===== src/rtl/spi_xfer_ctrl_if.sv =====
`default_nettype none
// ============================================================================
// Module   : spi_xfer_ctrl_if
// Purpose  : host command/FIFO port and byte-engine port of spi_xfer_ctrl
// Revision : 1.0
// ============================================================================
interface spi_xfer_ctrl_if #(
    parameter int DEPTH_LOG2 = 4
);
    logic                  cmd_start;
    logic                  cmd_abort;
    logic [DEPTH_LOG2:0]   cmd_len;
    logic [7:0]            cs_sel;
    logic                  tx_wr;
    logic [7:0]            tx_data;
    logic                  rx_rd;
    logic [7:0]            rx_data;
    logic                  tx_full;
    logic                  rx_empty;
    logic [DEPTH_LOG2:0]   rx_count;
    logic                  busy;
    logic                  done;
    logic                  underrun;
    logic                  overrun;
    logic                  aborted;
    logic                  spi_start;
    logic [7:0]            spi_data_in;
    logic [7:0]            spi_data_out;
    logic                  spi_new_data;
    logic                  spi_busy;
    logic [7:0]            spi_cs_n;

    // slave is the sequencer's view; master is the host plus byte engine
    modport slave (
        input  cmd_start, cmd_abort, cmd_len, cs_sel, tx_wr, tx_data, rx_rd,
               spi_data_out, spi_new_data, spi_busy,
        output rx_data, tx_full, rx_empty, rx_count, busy, done, underrun,
               overrun, aborted, spi_start, spi_data_in, spi_cs_n
    );

    modport master (
        output cmd_start, cmd_abort, cmd_len, cs_sel, tx_wr, tx_data, rx_rd,
               spi_data_out, spi_new_data, spi_busy,
        input  rx_data, tx_full, rx_empty, rx_count, busy, done, underrun,
               overrun, aborted, spi_start, spi_data_in, spi_cs_n
    );
endinterface
`default_nettype wire


===== src/rtl/spi_xfer_ctrl.sv =====
`default_nettype none
// ============================================================================
// Module   : spi_xfer_ctrl
// Purpose  : multi-byte SPI transfer sequencer with TX/RX byte FIFOs
// Revision : 1.0
// ============================================================================
module spi_xfer_ctrl #(
    parameter int DEPTH_LOG2 = 4,
    parameter int CS_SETUP   = 2,
    parameter int CS_HOLD    = 2,
    parameter int CS_IDLE    = 4
) (
    input  wire logic          clk,
    input  wire logic          rst,
    spi_xfer_ctrl_if.slave     bus
);
    localparam int                  c_DEPTH     = 1 << DEPTH_LOG2;
    localparam logic [DEPTH_LOG2:0] c_FULL      = (DEPTH_LOG2+1)'(c_DEPTH);
    localparam logic [DEPTH_LOG2:0] c_ONE       = (DEPTH_LOG2+1)'(1);
    localparam logic [7:0]          c_SETUP_END = 8'(CS_SETUP - 1);
    localparam logic [7:0]          c_HOLD_END  = 8'(CS_HOLD);
    localparam logic [7:0]          c_IDLE_END  = 8'(CS_IDLE - 1);

    typedef enum logic [2:0] {
        ST_IDLE  = 3'd0,
        ST_SETUP = 3'd1,
        ST_ISSUE = 3'd2,
        ST_WAIT  = 3'd3,
        ST_HOLD  = 3'd4,
        ST_GAP   = 3'd5
    } state_t;

    state_t                  r_state;
    logic [7:0]              r_tcnt;
    logic [DEPTH_LOG2:0]     r_len;
    logic [7:0]              r_cs_sel;
    logic [7:0]              r_cs_n;
    logic                    r_busy;
    logic                    r_done;
    logic                    r_underrun;
    logic                    r_overrun;
    logic                    r_aborted;
    logic                    r_abort_pend;
    logic                    r_spi_start;
    logic [7:0]              r_spi_data_in;
    logic                    r_rx_pend;
    logic [7:0]              r_rx_pend_data;

    logic [7:0]              r_tx_mem [c_DEPTH];
    logic [DEPTH_LOG2-1:0]   r_tx_wp;
    logic [DEPTH_LOG2-1:0]   r_tx_rp;
    logic [DEPTH_LOG2:0]     r_tx_cnt;
    logic [7:0]              r_rx_mem [c_DEPTH];
    logic [DEPTH_LOG2-1:0]   r_rx_wp;
    logic [DEPTH_LOG2-1:0]   r_rx_rp;
    logic [DEPTH_LOG2:0]     r_rx_cnt;

    logic w_tx_push;
    logic w_tx_pop;
    logic w_rx_push;
    logic w_rx_pop;
    logic w_abort;

    assign w_tx_push = bus.tx_wr && (r_tx_cnt != c_FULL);
    assign w_tx_pop  = (r_state == ST_ISSUE) && !bus.spi_busy && !r_abort_pend
                       && (r_tx_cnt != '0);
    assign w_rx_push = r_rx_pend && (r_rx_cnt != c_FULL);
    assign w_rx_pop  = bus.rx_rd && (r_rx_cnt != '0);
    assign w_abort   = bus.cmd_abort && ((r_state == ST_SETUP) ||
                       (r_state == ST_ISSUE) || (r_state == ST_WAIT));

    always_ff @(posedge clk) begin
        if (!rst) begin
            r_state        <= ST_IDLE;
            r_tcnt         <= '0;
            r_len          <= '0;
            r_cs_sel       <= '0;
            r_cs_n         <= 8'hFF;
            r_busy         <= 1'b0;
            r_done         <= 1'b0;
            r_underrun     <= 1'b0;
            r_overrun      <= 1'b0;
            r_aborted      <= 1'b0;
            r_abort_pend   <= 1'b0;
            r_spi_start    <= 1'b0;
            r_spi_data_in  <= '0;
            r_rx_pend      <= 1'b0;
            r_rx_pend_data <= '0;
        end else begin
            r_spi_start <= 1'b0;
            r_done      <= 1'b0;
            r_rx_pend   <= 1'b0;
            if (w_abort) begin
                r_abort_pend <= 1'b1;
                r_aborted    <= 1'b1;
            end
            // Received bytes land in RX one cycle after spi_new_data
            if (r_rx_pend && (r_rx_cnt == c_FULL)) begin
                r_overrun <= 1'b1;
            end
            case (r_state)
                ST_IDLE: begin
                    if (bus.cmd_start) begin
                        r_underrun   <= 1'b0;
                        r_overrun    <= 1'b0;
                        r_aborted    <= 1'b0;
                        r_abort_pend <= 1'b0;
                        r_len        <= bus.cmd_len;
                        r_cs_sel     <= bus.cs_sel;
                        r_tcnt       <= '0;
                        if (bus.cmd_len == '0) begin
                            r_done <= 1'b1;
                        end else begin
                            r_state <= ST_SETUP;
                        end
                    end
                end
                ST_SETUP: begin
                    r_cs_n <= ~r_cs_sel;
                    r_busy <= 1'b1;
                    if (r_abort_pend) begin
                        r_state <= ST_HOLD;
                        r_tcnt  <= '0;
                    end else if (r_tcnt == c_SETUP_END) begin
                        r_state <= ST_ISSUE;
                    end else begin
                        r_tcnt <= r_tcnt + 8'd1;
                    end
                end
                ST_ISSUE: begin
                    if (r_abort_pend) begin
                        r_state <= ST_HOLD;
                        r_tcnt  <= '0;
                    end else if (!bus.spi_busy) begin
                        r_spi_start <= 1'b1;
                        if (r_tx_cnt != '0) begin
                            r_spi_data_in <= r_tx_mem[r_tx_rp];
                        end else begin
                            r_spi_data_in <= 8'hFF;
                            r_underrun    <= 1'b1;
                        end
                        r_state <= ST_WAIT;
                    end
                end
                ST_WAIT: begin
                    if (bus.spi_new_data) begin
                        r_rx_pend      <= 1'b1;
                        r_rx_pend_data <= bus.spi_data_out;
                        r_len          <= r_len - c_ONE;
                        if ((r_len == c_ONE) || r_abort_pend || bus.cmd_abort) begin
                            r_state <= ST_HOLD;
                            r_tcnt  <= '0;
                        end else begin
                            r_state <= ST_ISSUE;
                        end
                    end
                end
                ST_HOLD: begin
                    if (r_tcnt == c_HOLD_END) begin
                        r_cs_n  <= 8'hFF;
                        r_done  <= 1'b1;
                        r_state <= ST_GAP;
                        r_tcnt  <= '0;
                    end else begin
                        r_tcnt <= r_tcnt + 8'd1;
                    end
                end
                ST_GAP: begin
                    if (r_tcnt == c_IDLE_END) begin
                        r_busy       <= 1'b0;
                        r_abort_pend <= 1'b0;
                        r_state      <= ST_IDLE;
                    end else begin
                        r_tcnt <= r_tcnt + 8'd1;
                    end
                end
                default: r_state <= ST_IDLE;
            endcase
        end
    end

    always_ff @(posedge clk) begin
        if (w_tx_push) r_tx_mem[r_tx_wp] <= bus.tx_data;
        if (w_rx_push) r_rx_mem[r_rx_wp] <= r_rx_pend_data;
    end

    always_ff @(posedge clk) begin
        if (!rst) begin
            r_tx_wp  <= '0;
            r_tx_rp  <= '0;
            r_tx_cnt <= '0;
            r_rx_wp  <= '0;
            r_rx_rp  <= '0;
            r_rx_cnt <= '0;
        end else begin
            if (w_tx_push) r_tx_wp <= r_tx_wp + DEPTH_LOG2'(1);
            if (w_tx_pop)  r_tx_rp <= r_tx_rp + DEPTH_LOG2'(1);
            r_tx_cnt <= r_tx_cnt + (DEPTH_LOG2+1)'(w_tx_push) - (DEPTH_LOG2+1)'(w_tx_pop);
            if (w_rx_push) r_rx_wp <= r_rx_wp + DEPTH_LOG2'(1);
            if (w_rx_pop)  r_rx_rp <= r_rx_rp + DEPTH_LOG2'(1);
            r_rx_cnt <= r_rx_cnt + (DEPTH_LOG2+1)'(w_rx_push) - (DEPTH_LOG2+1)'(w_rx_pop);
        end
    end

    assign bus.rx_data     = r_rx_mem[r_rx_rp];
    assign bus.tx_full     = (r_tx_cnt == c_FULL);
    assign bus.rx_empty    = (r_rx_cnt == '0);
    assign bus.rx_count    = r_rx_cnt;
    assign bus.busy        = r_busy;
    assign bus.done        = r_done;
    assign bus.underrun    = r_underrun;
    assign bus.overrun     = r_overrun;
    assign bus.aborted     = r_aborted;
    assign bus.spi_start   = r_spi_start;
    assign bus.spi_data_in = r_spi_data_in;
    assign bus.spi_cs_n    = r_cs_n;
endmodule
`default_nettype wire


===== src/flat_wrapper.sv =====
// flat-port wrapper written by rule: the top's interface ports become plain ports
module spi_xfer_ctrl_flat 
#(
    parameter int DEPTH_LOG2 = 4,
    parameter int CS_SETUP   = 2,
    parameter int CS_HOLD    = 2,
    parameter int CS_IDLE    = 4
)
  (clk, rst, bus_cmd_start, bus_cmd_abort, bus_cmd_len, bus_cs_sel, bus_tx_wr, bus_tx_data, bus_rx_rd, bus_spi_data_out, bus_spi_new_data, bus_spi_busy, bus_rx_data, bus_tx_full, bus_rx_empty, bus_rx_count, bus_busy, bus_done, bus_underrun, bus_overrun, bus_aborted, bus_spi_start, bus_spi_data_in, bus_spi_cs_n);
  spi_xfer_ctrl_if #(.DEPTH_LOG2(DEPTH_LOG2)) bus_i ();
  input  wire logic clk;
  input  wire logic rst;
  input wire logic [$bits(bus_i.cmd_start)-1:0] bus_cmd_start;
  input wire logic [$bits(bus_i.cmd_abort)-1:0] bus_cmd_abort;
  input wire logic [$bits(bus_i.cmd_len)-1:0] bus_cmd_len;
  input wire logic [$bits(bus_i.cs_sel)-1:0] bus_cs_sel;
  input wire logic [$bits(bus_i.tx_wr)-1:0] bus_tx_wr;
  input wire logic [$bits(bus_i.tx_data)-1:0] bus_tx_data;
  input wire logic [$bits(bus_i.rx_rd)-1:0] bus_rx_rd;
  input wire logic [$bits(bus_i.spi_data_out)-1:0] bus_spi_data_out;
  input wire logic [$bits(bus_i.spi_new_data)-1:0] bus_spi_new_data;
  input wire logic [$bits(bus_i.spi_busy)-1:0] bus_spi_busy;
  output wire logic [$bits(bus_i.rx_data)-1:0] bus_rx_data;
  output wire logic [$bits(bus_i.tx_full)-1:0] bus_tx_full;
  output wire logic [$bits(bus_i.rx_empty)-1:0] bus_rx_empty;
  output wire logic [$bits(bus_i.rx_count)-1:0] bus_rx_count;
  output wire logic [$bits(bus_i.busy)-1:0] bus_busy;
  output wire logic [$bits(bus_i.done)-1:0] bus_done;
  output wire logic [$bits(bus_i.underrun)-1:0] bus_underrun;
  output wire logic [$bits(bus_i.overrun)-1:0] bus_overrun;
  output wire logic [$bits(bus_i.aborted)-1:0] bus_aborted;
  output wire logic [$bits(bus_i.spi_start)-1:0] bus_spi_start;
  output wire logic [$bits(bus_i.spi_data_in)-1:0] bus_spi_data_in;
  output wire logic [$bits(bus_i.spi_cs_n)-1:0] bus_spi_cs_n;
  assign bus_i.cmd_start = bus_cmd_start;
  assign bus_i.cmd_abort = bus_cmd_abort;
  assign bus_i.cmd_len = bus_cmd_len;
  assign bus_i.cs_sel = bus_cs_sel;
  assign bus_i.tx_wr = bus_tx_wr;
  assign bus_i.tx_data = bus_tx_data;
  assign bus_i.rx_rd = bus_rx_rd;
  assign bus_i.spi_data_out = bus_spi_data_out;
  assign bus_i.spi_new_data = bus_spi_new_data;
  assign bus_i.spi_busy = bus_spi_busy;
  assign bus_rx_data = bus_i.rx_data;
  assign bus_tx_full = bus_i.tx_full;
  assign bus_rx_empty = bus_i.rx_empty;
  assign bus_rx_count = bus_i.rx_count;
  assign bus_busy = bus_i.busy;
  assign bus_done = bus_i.done;
  assign bus_underrun = bus_i.underrun;
  assign bus_overrun = bus_i.overrun;
  assign bus_aborted = bus_i.aborted;
  assign bus_spi_start = bus_i.spi_start;
  assign bus_spi_data_in = bus_i.spi_data_in;
  assign bus_spi_cs_n = bus_i.spi_cs_n;
  spi_xfer_ctrl #(.DEPTH_LOG2(DEPTH_LOG2), .CS_SETUP(CS_SETUP), .CS_HOLD(CS_HOLD), .CS_IDLE(CS_IDLE)) u_core (.clk(clk), .rst(rst), .bus(bus_i));
endmodule

===== config.mk =====
export PLATFORM = asap7
export DESIGN_NAME = spi_xfer_ctrl_flat
export DESIGN_NICKNAME = d
export VERILOG_FILES = /design/src/rtl/spi_xfer_ctrl_if.sv /design/src/rtl/spi_xfer_ctrl.sv /design/src/flat_wrapper.sv
export SDC_FILE = /design/constraint.sdc
export NUM_CORES = 1
export LEC_CHECK = 0
export BUFFER_PORTS_ARGS = -buffer_cell BUFx2_ASAP7_75t_R
export CAP_MARGIN = 20
export CORE_UTILIZATION = 51
export CORNER = TC
export CTS_CLUSTER_DIAMETER = 25
export DETAILED_ROUTE_END_ITERATION = 8
export PLACE_DENSITY = 0.7
export SKIP_LAST_GASP = 1
export SLEW_MARGIN = 20
export SYNTH_ARGS = -nofsm -noshare
export SYNTH_HDL_FRONTEND = slang
export SYNTH_SLANG_ARGS = --single-unit

===== constraint.sdc =====
# times in ps, capacitances in fF
create_clock -name clk -period 400 [get_ports clk]
set_input_delay 20 -clock clk [delete_from_list [all_inputs] [get_ports clk]]
set_output_delay 20 -clock clk [all_outputs]
set_load 5 [all_outputs]

==> results of run 1 <==
## sequential cells by signal (all words and copies together), names as in the netlist, 4 cells and up, named ones only
| signal | cells |
|---|---|
| u_core.r_tx_cnt | 5 |
| u_core.r_rx_mem | 128 |
| u_core.bus.spi_cs_n | 8 |
| u_core.r_tcnt | 8 |
| u_core.r_tx_mem | 128 |
| u_core.r_cs_sel | 8 |
| u_core.bus.spi_data_in | 8 |
| u_core.r_tx_rp | 4 |
| u_core.r_rx_wp | 4 |
| u_core.r_rx_rp | 4 |
| u_core.r_len | 5 |
| u_core.r_rx_pend_data | 8 |
| u_core.bus.rx_count | 5 |
| u_core.r_tx_wp | 4 |
## layout by cell type, fill, tap and decap left out, types with 65 or more instances in the layout
master    netlist  layout
OA21x2        174     174
OA211x2       112     112
AOI21x1        81      81
NAND2x1       253     253
BUFx2          94     155
AND2x2        141     141
DFFHQNx1      346     343
NOR2x1         65      65
AO21x1        109     109
INVx1         174     172
## what timing repair did
action                                  in CTS  in global routing
gates resized for setup                      4                 13
gates cloned                                 0                  2
setup buffers                                0                  1
pin swaps                                    0                  4
hold buffers                                85                  0
hold endpoints to repair                   158                  0
endpoints found under the setup margin       8                  8
## worst min-delay path: cells and delay by family
kind,cells,cell delay [ps]
buffers and inverters,3,60
AOI/OAI and AO/OA,1,26
## cell families (layout without fill, tap and decap cells)
family	after synthesis	count (layout)	synth area share, %
xor gates and xnor gates	14	14	0.911
buffers and inverters	329	402	9.19
AOI/OAI and AO/OA	560	560	25.0
DFF	346	346	40.9
and+or+nand+nor	638	638	23.8
adders and majority gates	2	2	0.166
## through the flow
step | setup slack (ps) | std cells | TNS (ps) | cell area (sq um)
final | 8.29 | 2124 | 0 | 260
after global routing | -0.486 | 2124 | -0.486 | 260
after CTS | 1.76 | 2121 | 0 | 260
after detailed placement | 18.0 | 2001 | 0 | 245
after global placement | 20.2 | 2001 | 0 | 245
after floorplan | 21.4 | 1889 | 0 | 247
## worst max path at each step
stage / endpoint / cells after the start / slack, ps
floorplan: u_core.r_tx_cnt[4] / 10 / 21
global placement: u_core.r_tx_cnt[4] / 10 / 20
detailed placement: u_core.r_tx_cnt[4] / 10 / 18
CTS: bus_rx_data[6] / 6 / 2
global route: bus_rx_data[5] / 7 / -0.5
finish: bus_rx_data[6] / 7 / 8
## Yosys cell counts
master    number  area (sq um)
AND4x2         6         0.700
BUFx4f         7         0.816
AO221x1        4         0.583
NAND2x2        3         0.437
OR5x2          1         0.131
AOI221x1       7          1.43
NAND2x1      253          22.1
AND4x1        15          1.53
DFFHQNx1     346           101
AO21x2         9         0.919
AOI22x1        9          1.31
XNOR2x2       11          1.76
AO32x2         6         0.787
BUFx3         25          2.19
AOI21x1       81          9.45
BUFx12f        9          2.36
AND3x1        41          3.59
OR2x2         13          1.14
INVx2          1        0.0583
OR3x1         53          4.64
AO211x2        6          1.40
OAI22x1        1         0.146
AO22x1         2         0.262
AO32x1        18          2.10
FAx1           2         0.408
AND5x1        10          1.17
OA22x2         1         0.146
AO21x1       109          9.54
OA21x2       174          17.8
NOR3x1         2         0.321
OA211x2      112          13.1
OR2x4          1         0.117
BUFx6f        19          2.77
BUFx2         94          6.85
NOR2x1        65          5.69
AOI211x1       1         0.175
OAI21x1       18          2.10
XOR2x2         3         0.481
OA31x2         2         0.437
INVx1        174          7.61
AND5x2         6          1.75
OR4x1         19          1.94
AND2x2       141          12.3
NAND3x1        1         0.160
OR5x1          8         0.933
## where the power goes
part	switching [mW]	total (mW)	internal, mW
combinational	0.535	1.14	0.600
sequential	0.126	1.38	1.26
clock	0.362	0.787	0.425
## cell type report
class                           instances  area share, %
Timing Repair Buffer                  192           5.95
Clock inverter                          3          0.179
Inverter                              175           2.96
Multi-Input combinational cell       1214           47.2
Tap cell                              162           1.81
Sequential cell                       346           38.8
Clock buffer                           32           3.12
## metal layers
| layer | up-vias | wire [um] |
|---|---|---|
| M1 | 6481 | - |
| M2 | 8968 | 2010 |
| M3 | 835 | 2290 |
| M4 | 86 | 447 |
| M5 | 0 | 90 |
| M6 | 0 | 0 |
| M7 | - | 0 |
==> impl_metrics.yaml, run 1 <==
run_status:
  status: "finished, final reports clean"
floorplan:
  fp.dieH_um: 24.0
  ios: 74
  num_rows: 81
  dieArea_sq_um: 575
  initial_core_util_pct: 51.4
  core_sq_um: 479
  die_x_um: 24.0
logic_synthesis:
  ys_seq_elements: 346
  syn_nets: 1928
  synth_cell_type_count: 45
  synth_area_sq_um: 247
  seq_area_frac_synth_pct: 40.9
  synthesis.instances: 1889
  yosysWarnings: 1
  avgSynthCellArea_sq_um: 0.130
setup_path:
  path_buf_inv: 2
  regToRegSetupSlack_ps: 21
  regToRegEndpoint: "u_core.r_tx_cnt[4]"
  start_kind: "flip-flop"
  rr_startpoint: "u_core.r_tx_cnt[3]"
  r2r_cells: 10
  worst_path_largest_cell_delay_ps: 78
  required_ps: 380
  critical_path_peak_fanout: 40
  cp-end-kind: "output port"
  crit_path_top_delay_cell: "DFFHQNx2"
  path_cells: "BUFx12f -> NAND2x1 -> OA211x2 -> OR3x1 -> AND3x1 -> AO21x1 -> BUFx3"
  arrival_ps: 372
  worstSetupPathType: "reg2out"
  cp_top_family: "flip-flops"
cells_and_area:
  fillCellCount: 2400
  syn2layout_area_growth_pct: 5.64
  multiInputGateArea_sq_um: 123
  regArea_sq_um: 101
  nets: 1988
  diodes: 0
  drive_gt1_share_pct: 37.1
  fin_util_pct: 54.3
global_routing:
  grt_use_m3_pct: 19.3
  use_m4_pct: 1.99
  grt_overflow_total: 0
  grt_pass1_vias: 14786
  globalRoutem2Util_pct: 25.0
  grt_pass1_wl_um: 7550
  grt-busiest-layer: "M2"
  grt_max_degree: 81
  grt_usage_pct: 9.81
timing:
  hold_ws_ps: 1.36
  fin_crit_ps: 392
  min_period_over_period_pct: 97.9
  final-setup-viol-count: 0
  hold_viol_final: 0
  fin_skew_ps: 9.81
  max_freq_mhz: 2550
  maxSlewHeadroom_pct: 39.2
  tightest_slew_ps: 195
  final_max_slew_viol_count: 0
routing:
  wirelength_um: 4830
  vias: 16370
  drt_first_pass_iters: 4
  wire_per_inst_um: 2.27
  drtIter0Drc: 374
  drcViolationCount: 0
  final_antenna_net_count: 0
  vias_per_cell: 7.71
power:
  leakagePower_nw: 251
  p_per_area_nw_per_um2: 12700
  power_mw: 3.31
  ir_drop_v: 0.00868
clock_network:
  clk_pin_slew_ps: 20
  clockRootBuffer: "BUFx8"
  tritoncts: "built"
  clk_latency_ps: 92
  htree_levels: 1
  cts_buffers: 20
  cts_sinks: 346
  cts_buffer_depth: 3
place:
  portBuffers: 73
  dp_hpwl_um: 3110
  gp_congestion: 0.562
run:
  maxCapViolCount: 0
worst_hold_path:
  min_path_cells: 4
  hold_path_class: "in2reg"
  hold_path.startpoint: "bus_tx_data[0]"
  hold_end: "u_core.r_tx_mem[3][0]"
(Power assumes the default switching activity.)
==> run 2: changes to the inputs <==
--- a/config.mk
+++ b/config.mk
@@ -7,11 +7,14 @@
 export LEC_CHECK = 0
 export BUFFER_PORTS_ARGS = -buffer_cell BUFx2_ASAP7_75t_R
 export CAP_MARGIN = 20
+export CORE_MARGIN = 3
 export CORE_UTILIZATION = 51
 export CORNER = TC
 export CTS_CLUSTER_DIAMETER = 25
 export DETAILED_ROUTE_END_ITERATION = 8
+export HOLD_SLACK_MARGIN = 2.0
 export PLACE_DENSITY = 0.7
+export RECOVER_POWER = 100
 export SKIP_LAST_GASP = 1
 export SLEW_MARGIN = 20
 export SYNTH_ARGS = -nofsm -noshare
==> impl_metrics.yaml, run 2 (synthesis gave the netlist of run 1 again) <==
power:
  power.switching_mw: 1.01
  ir_drop_v: 0.00615
  p_per_area_nw_per_um2: 12600
  seqPwrFrac_pct: 42.3
  clockPowerShare_pct: 23.1
  leakagePower_nw: 249
  p_sw_share_pct: 31.0
  combPwrFrac_pct: 34.7
  power.internal_mw: 2.25
timing:
  final_max_slew_viol_count: 0
  maxSlewHeadroom_pct: 35.9
  fin_skew_ps: 10.8
  max_freq_mhz: 2540
  rsz0062_at_grt: "no"
  hold_viol_final: 0
  fin_crit_ps: 394
  tightest_slew_ps: 205
  min_period_over_period_pct: 98.5
  final-setup-viol-count: 0
  setup-tns-final_ps: 0
setup_path:
  start_kind: "flip-flop"
  required_ps: 380
  critical_path_peak_fanout: 67
  worstSetupPathType: "reg2out"
  cp-end-kind: "output port"
  arrival_ps: 374
routing:
  wirelength_um: 5050
  final_antenna_net_count: 0
  drt_first_pass_iters: 4
  vias: 16582
  vias_per_cell: 7.80
  wire_per_inst_um: 2.37
  drcViolationCount: 0
  drtIter0Drc: 401
cells_and_area:
  diodes: 0
  syn2layout_area_growth_pct: 4.92
  top_regs: "u_core.r_rx_mem (128), u_core.r_tx_mem (128)"
  fin_util_pct: 54.6
  mostFrequentLayoutCells: "DFFHQNx1 (343), NAND2x1 (253), OA21x2 (174)"
  fin_cells: 2125
  layout_commonest_cell: "DFFHQNx1"
  nets: 1993
  drive_gt1_share_pct: 36.8
worst_hold_path:
  hold_path_class: "in2reg"
floorplan:
  fp.dieH_um: 28.0
  num_rows: 80
  die_x_um: 28.0
  initial_core_util_pct: 52.1
  ios: 74
  core_sq_um: 474
  dieArea_sq_um: 783
clock_network:
  clockRootBuffer: "BUFx8"
  htree_levels: 1
  cts_buffer_depth: 3
  clk_latency_ps: 93
  tritoncts: "built"
  clk_pin_slew_ps: 15
  cts_sinks: 346
  cts_buffers: 20
global_routing:
  grt_overflow_total: 0
  grt_pass1_vias: 14839
  grt_max_degree: 68
  grt_usage_pct: 7.43
  grt_pass1_wl_um: 7810
run:
  maxCapViolCount: 0
place:
  dpl.cell_count: 2002
  portBuffers: 73
  gp_congestion: 0.570
  dp_hpwl_um: 3340
run_status:
  status: "finished, final reports clean"
==> run 2: cell count changes in the layout (fill, tap and decap cells not counted), moves of 3 or more <==
| cell | change |
|---|---|
| AND5x1 | +6 |
| AND5x2 | -6 |
| BUFx2 | +18 |
| BUFx3 | -8 |
| BUFx4f | -3 |
==> run 2: final timing paths <==
path,from,endpoint,slack [ps],depth (start not counted)
hold / removal,bus_cmd_abort,u_core.r_state[1],6,6
setup reg to reg,u_core.r_state[2],u_core.r_len[0],18,6
hold reg to reg,u_core.r_rx_mem[10][0],u_core.r_rx_mem[10][0],52,1
setup / recovery,flip-flop,bus_rx_data[1],6,6
==> run 2: metal layers <==
| metal | up-vias | track usage (%) | wire length, um |
|---|---|---|---|
| M1 | 6489 | - | - |
| M2 | 9130 | 18.6 | 2070 |
| M3 | 864 | 14.4 | 2330 |
| M4 | 99 | 1.98 | 553 |
| M5 | 0 | 1.04 | 92 |
| M6 | 0 | 0 | 0 |
| M7 | - | 0 | 0 |
==> run 2: power groups by stage <==
stage / registers (mW) / logic (mW) / clock network (mW)
after floorplan: 1.38 / 0.987 / 0
final: 1.38 / 1.13 / 0.752
after CTS: 1.38 / 1.13 / 0.759
after global placement: 1.41 / 1.09 / 0
after detailed placement: 1.41 / 1.10 / 0
after global routing: 1.38 / 1.18 / 0.789
==> run 2: cell type report <==
cell class                 instances  area [sq um]
tap                              160          4.67
inverter                         175          7.71
sequential                       346           101
timing repair buffer             197          15.5
fill                            2373           215
clock buffer                      32          7.77
multi-input combinational       1214           122
clock inverter                     1         0.102
==> run 2: worst max-delay path, cell delays in order (launching register included) <==
cell      delay [ps]
DFFHQNx2          74
BUFx12f           37
OA211x2           55
OR3x1             31
AND3x1            20
AO21x1            22
BUFx2             28
==> run 2: repair_timing <==
action / in CTS / in global routing
hold buffers: 86 / 0
cloned: 0 / 1
resized for setup: 3 / 9
endpoints found under the hold margin: 170 / 0
pin swaps: 0 / 3
endpoints found under the setup margin: 8 / 8
setup buffers: 2 / 1
==> run 2: per-stage QoR <==
stage	area, sq um	setup WS (ps)	hold slack [ps]	total power [mW]
after floorplan	247	21.4	28.2	2.37
after global placement	245	35.7	52.1	2.51
after detailed placement	245	32.1	52.4	2.51
after CTS	259	3.54	2.24	3.27
after global routing	259	0.873	4.54	3.35
final	259	5.81	6.07	3.26
==> run 3: changes to the inputs <==
--- a/config.mk
+++ b/config.mk
@@ -12,6 +12,7 @@
 export CORNER = TC
 export CTS_CLUSTER_DIAMETER = 25
 export DETAILED_ROUTE_END_ITERATION = 8
+export GPL_TIMING_DRIVEN = 0
 export HOLD_SLACK_MARGIN = 2.0
 export PLACE_DENSITY = 0.7
 export RECOVER_POWER = 100
==> impl_metrics.yaml, run 3 (synthesis gave the netlist of run 1 again) <==
routing:
  wirelength_um: 5510
  drtIter0Drc: 364
  vias_per_cell: 7.73
  drcViolationCount: 0
  vias: 17453
  wire_per_inst_um: 2.44
  final_antenna_net_count: 0
  wl_m3_um: 2580
  drt_first_pass_iters: 4
  wl_m4_um: 523
  m2Wirelength_um: 2280
global_routing:
  grt_pass1_wl_um: 8440
  grt_pass1_vias: 15632
  grt_overflow_total: 0
  grt_max_degree: 24
  grt_usage_pct: 8.12
place:
  portBuffers: 73
  place_ws_ps: -0.916
  gp_congestion: 0.591
  dp_hpwl_um: 3980
  dpl.cell_count: 2122
clock_network:
  clk_latency_ps: 93
  clockRootBuffer: "BUFx8"
  clk_pin_slew_ps: 18
  tritoncts: "built"
  htree_levels: 1
  cts_sinks: 346
  cts_buffers: 20
  cts_buffer_depth: 3
floorplan:
  dieArea_sq_um: 783
  num_rows: 80
  fp.dieH_um: 28.0
  core_sq_um: 474
  ios: 74
  initial_core_util_pct: 52.1
  die_x_um: 28.0
timing:
  maxSlewHeadroom_pct: 65.2
  tightest_slew_ps: 111
  worst_slack_ps: 6.73
  final-setup-viol-count: 0
  min_period_over_period_pct: 98.3
  fin_crit_ps: 393
  hold_ws_ps: 6.12
  max_freq_mhz: 2540
  final_max_slew_viol_count: 0
  fin_skew_ps: 11.8
  hold_viol_final: 0
cells_and_area:
  regArea_sq_um: 101
  syn2layout_area_growth_pct: 8.57
  mostFrequentLayoutCells: "DFFHQNx1 (346), BUFx2 (307), NAND2x1 (254)"
  top_regs: "u_core.r_rx_mem (128), u_core.r_tx_mem (128)"
  fin_cells: 2257
  diodes: 0
  nets: 2124
  layout_commonest_cell: "DFFHQNx1"
  multiInputGateArea_sq_um: 122
  fillCellCount: 2452
  drive_gt1_share_pct: 40.7
setup_path:
  start_kind: "flip-flop"
  regToRegEndpoint: "u_core.r_tx_cnt[4]"
  r2r_cells: 10
  critical_path_peak_fanout: 10
  rr_startpoint: "u_core.r_tx_cnt[0]"
  worstSetupPathType: "reg2out"
  cp-end-kind: "output port"
  arrival_ps: 373
  required_ps: 380
  regToRegSetupSlack_ps: 9
worst_hold_path:
  hold_end: "u_core.r_len[2]"
  min_path_cells: 5
  hold_path.startpoint: "bus_cmd_len[2]"
  hold_path_class: "in2reg"
power:
  p_per_area_nw_per_um2: 12300
  ir_drop_v: 0.00713
  leakagePower_nw: 263
  power_mw: 3.30
run:
  maxCapViolCount: 0
run_status:
  status: "finished, final reports clean"
==> run 3: worst max-delay path by stage <==
stage	from	slack (ps)	cells past startpoint	to
final	flip-flop	7	8	bus_rx_data[3]
after global routing	u_core.r_tx_cnt[3]	-0.5	10	u_core.r_tx_cnt[4]
after CTS	flip-flop	-0.9	8	bus_rx_data[6]
after detailed placement	u_core.r_tx_cnt[2]	-0.9	10	u_core.r_tx_cnt[4]
after global placement	u_core.r_tx_cnt[2]	2	10	u_core.r_tx_cnt[4]
after floorplan	u_core.r_tx_cnt[2]	21	10	u_core.r_tx_cnt[4]
==> run 3: critical path: stages, from the launching register on <==
cell and delay (ps):
DFFHQNx1 53, BUFx4f 29, BUFx3 37, NAND2x1 12
OA211x2 37, OR3x1 33, AND3x1 22, AO21x1 24
BUFx2 28
==> run 3: power breakdown <==
part	total, mW	internal [mW]	switching, mW	leakage (nW)
registers	1.36	1.26	0.100	76.2
clock network	0.743	0.391	0.351	11.7
logic	1.20	0.620	0.579	175
==> run 3: layer usage <==
layer  GRT usage [%]  vias up  share of wire [%]
M2              20.1     9628                 41
M7                 0        -                  0
M3              16.0      977                 47
M5              1.18        0                2.1
M4              2.01       96                9.5
M1                 -     6752                  -
M6                 0        0                  0
==> run 3: stage by stage <==
stage / util (%) / TNS [ps] / area, sq um
2_1_floorplan: - / 0 / 247
3_3_place_gp: 54.2 / 0 / 256
3_5_place_dp: 54.2 / -0.916 / 256
4_1_cts: 57.3 / -0.865 / 271
5_1_grt: 56.5 / -0.458 / 268
6_report: 56.5 / 0 / 268
==> run 3: area by class of cell <==
type | count | share of cell area [%]
inverter | 175 | 2.88
multi-input combinational | 1214 | 45.5
buffer | 154 | 4.49
clock inverter | 2 | 0.0545
clock buffer | 32 | 2.85
timing repair buffer | 174 | 4.76
sequential | 346 | 37.7
tap | 160 | 1.74
==> run 3: repair_timing <==
action,CTS,global route
endpoints found under the hold margin,133,0
gates cloned,0,0
pin swaps,0,1
endpoints found under the setup margin,8,9
hold buffers,96,0
setup buffers,0,5
resized for setup,7,7
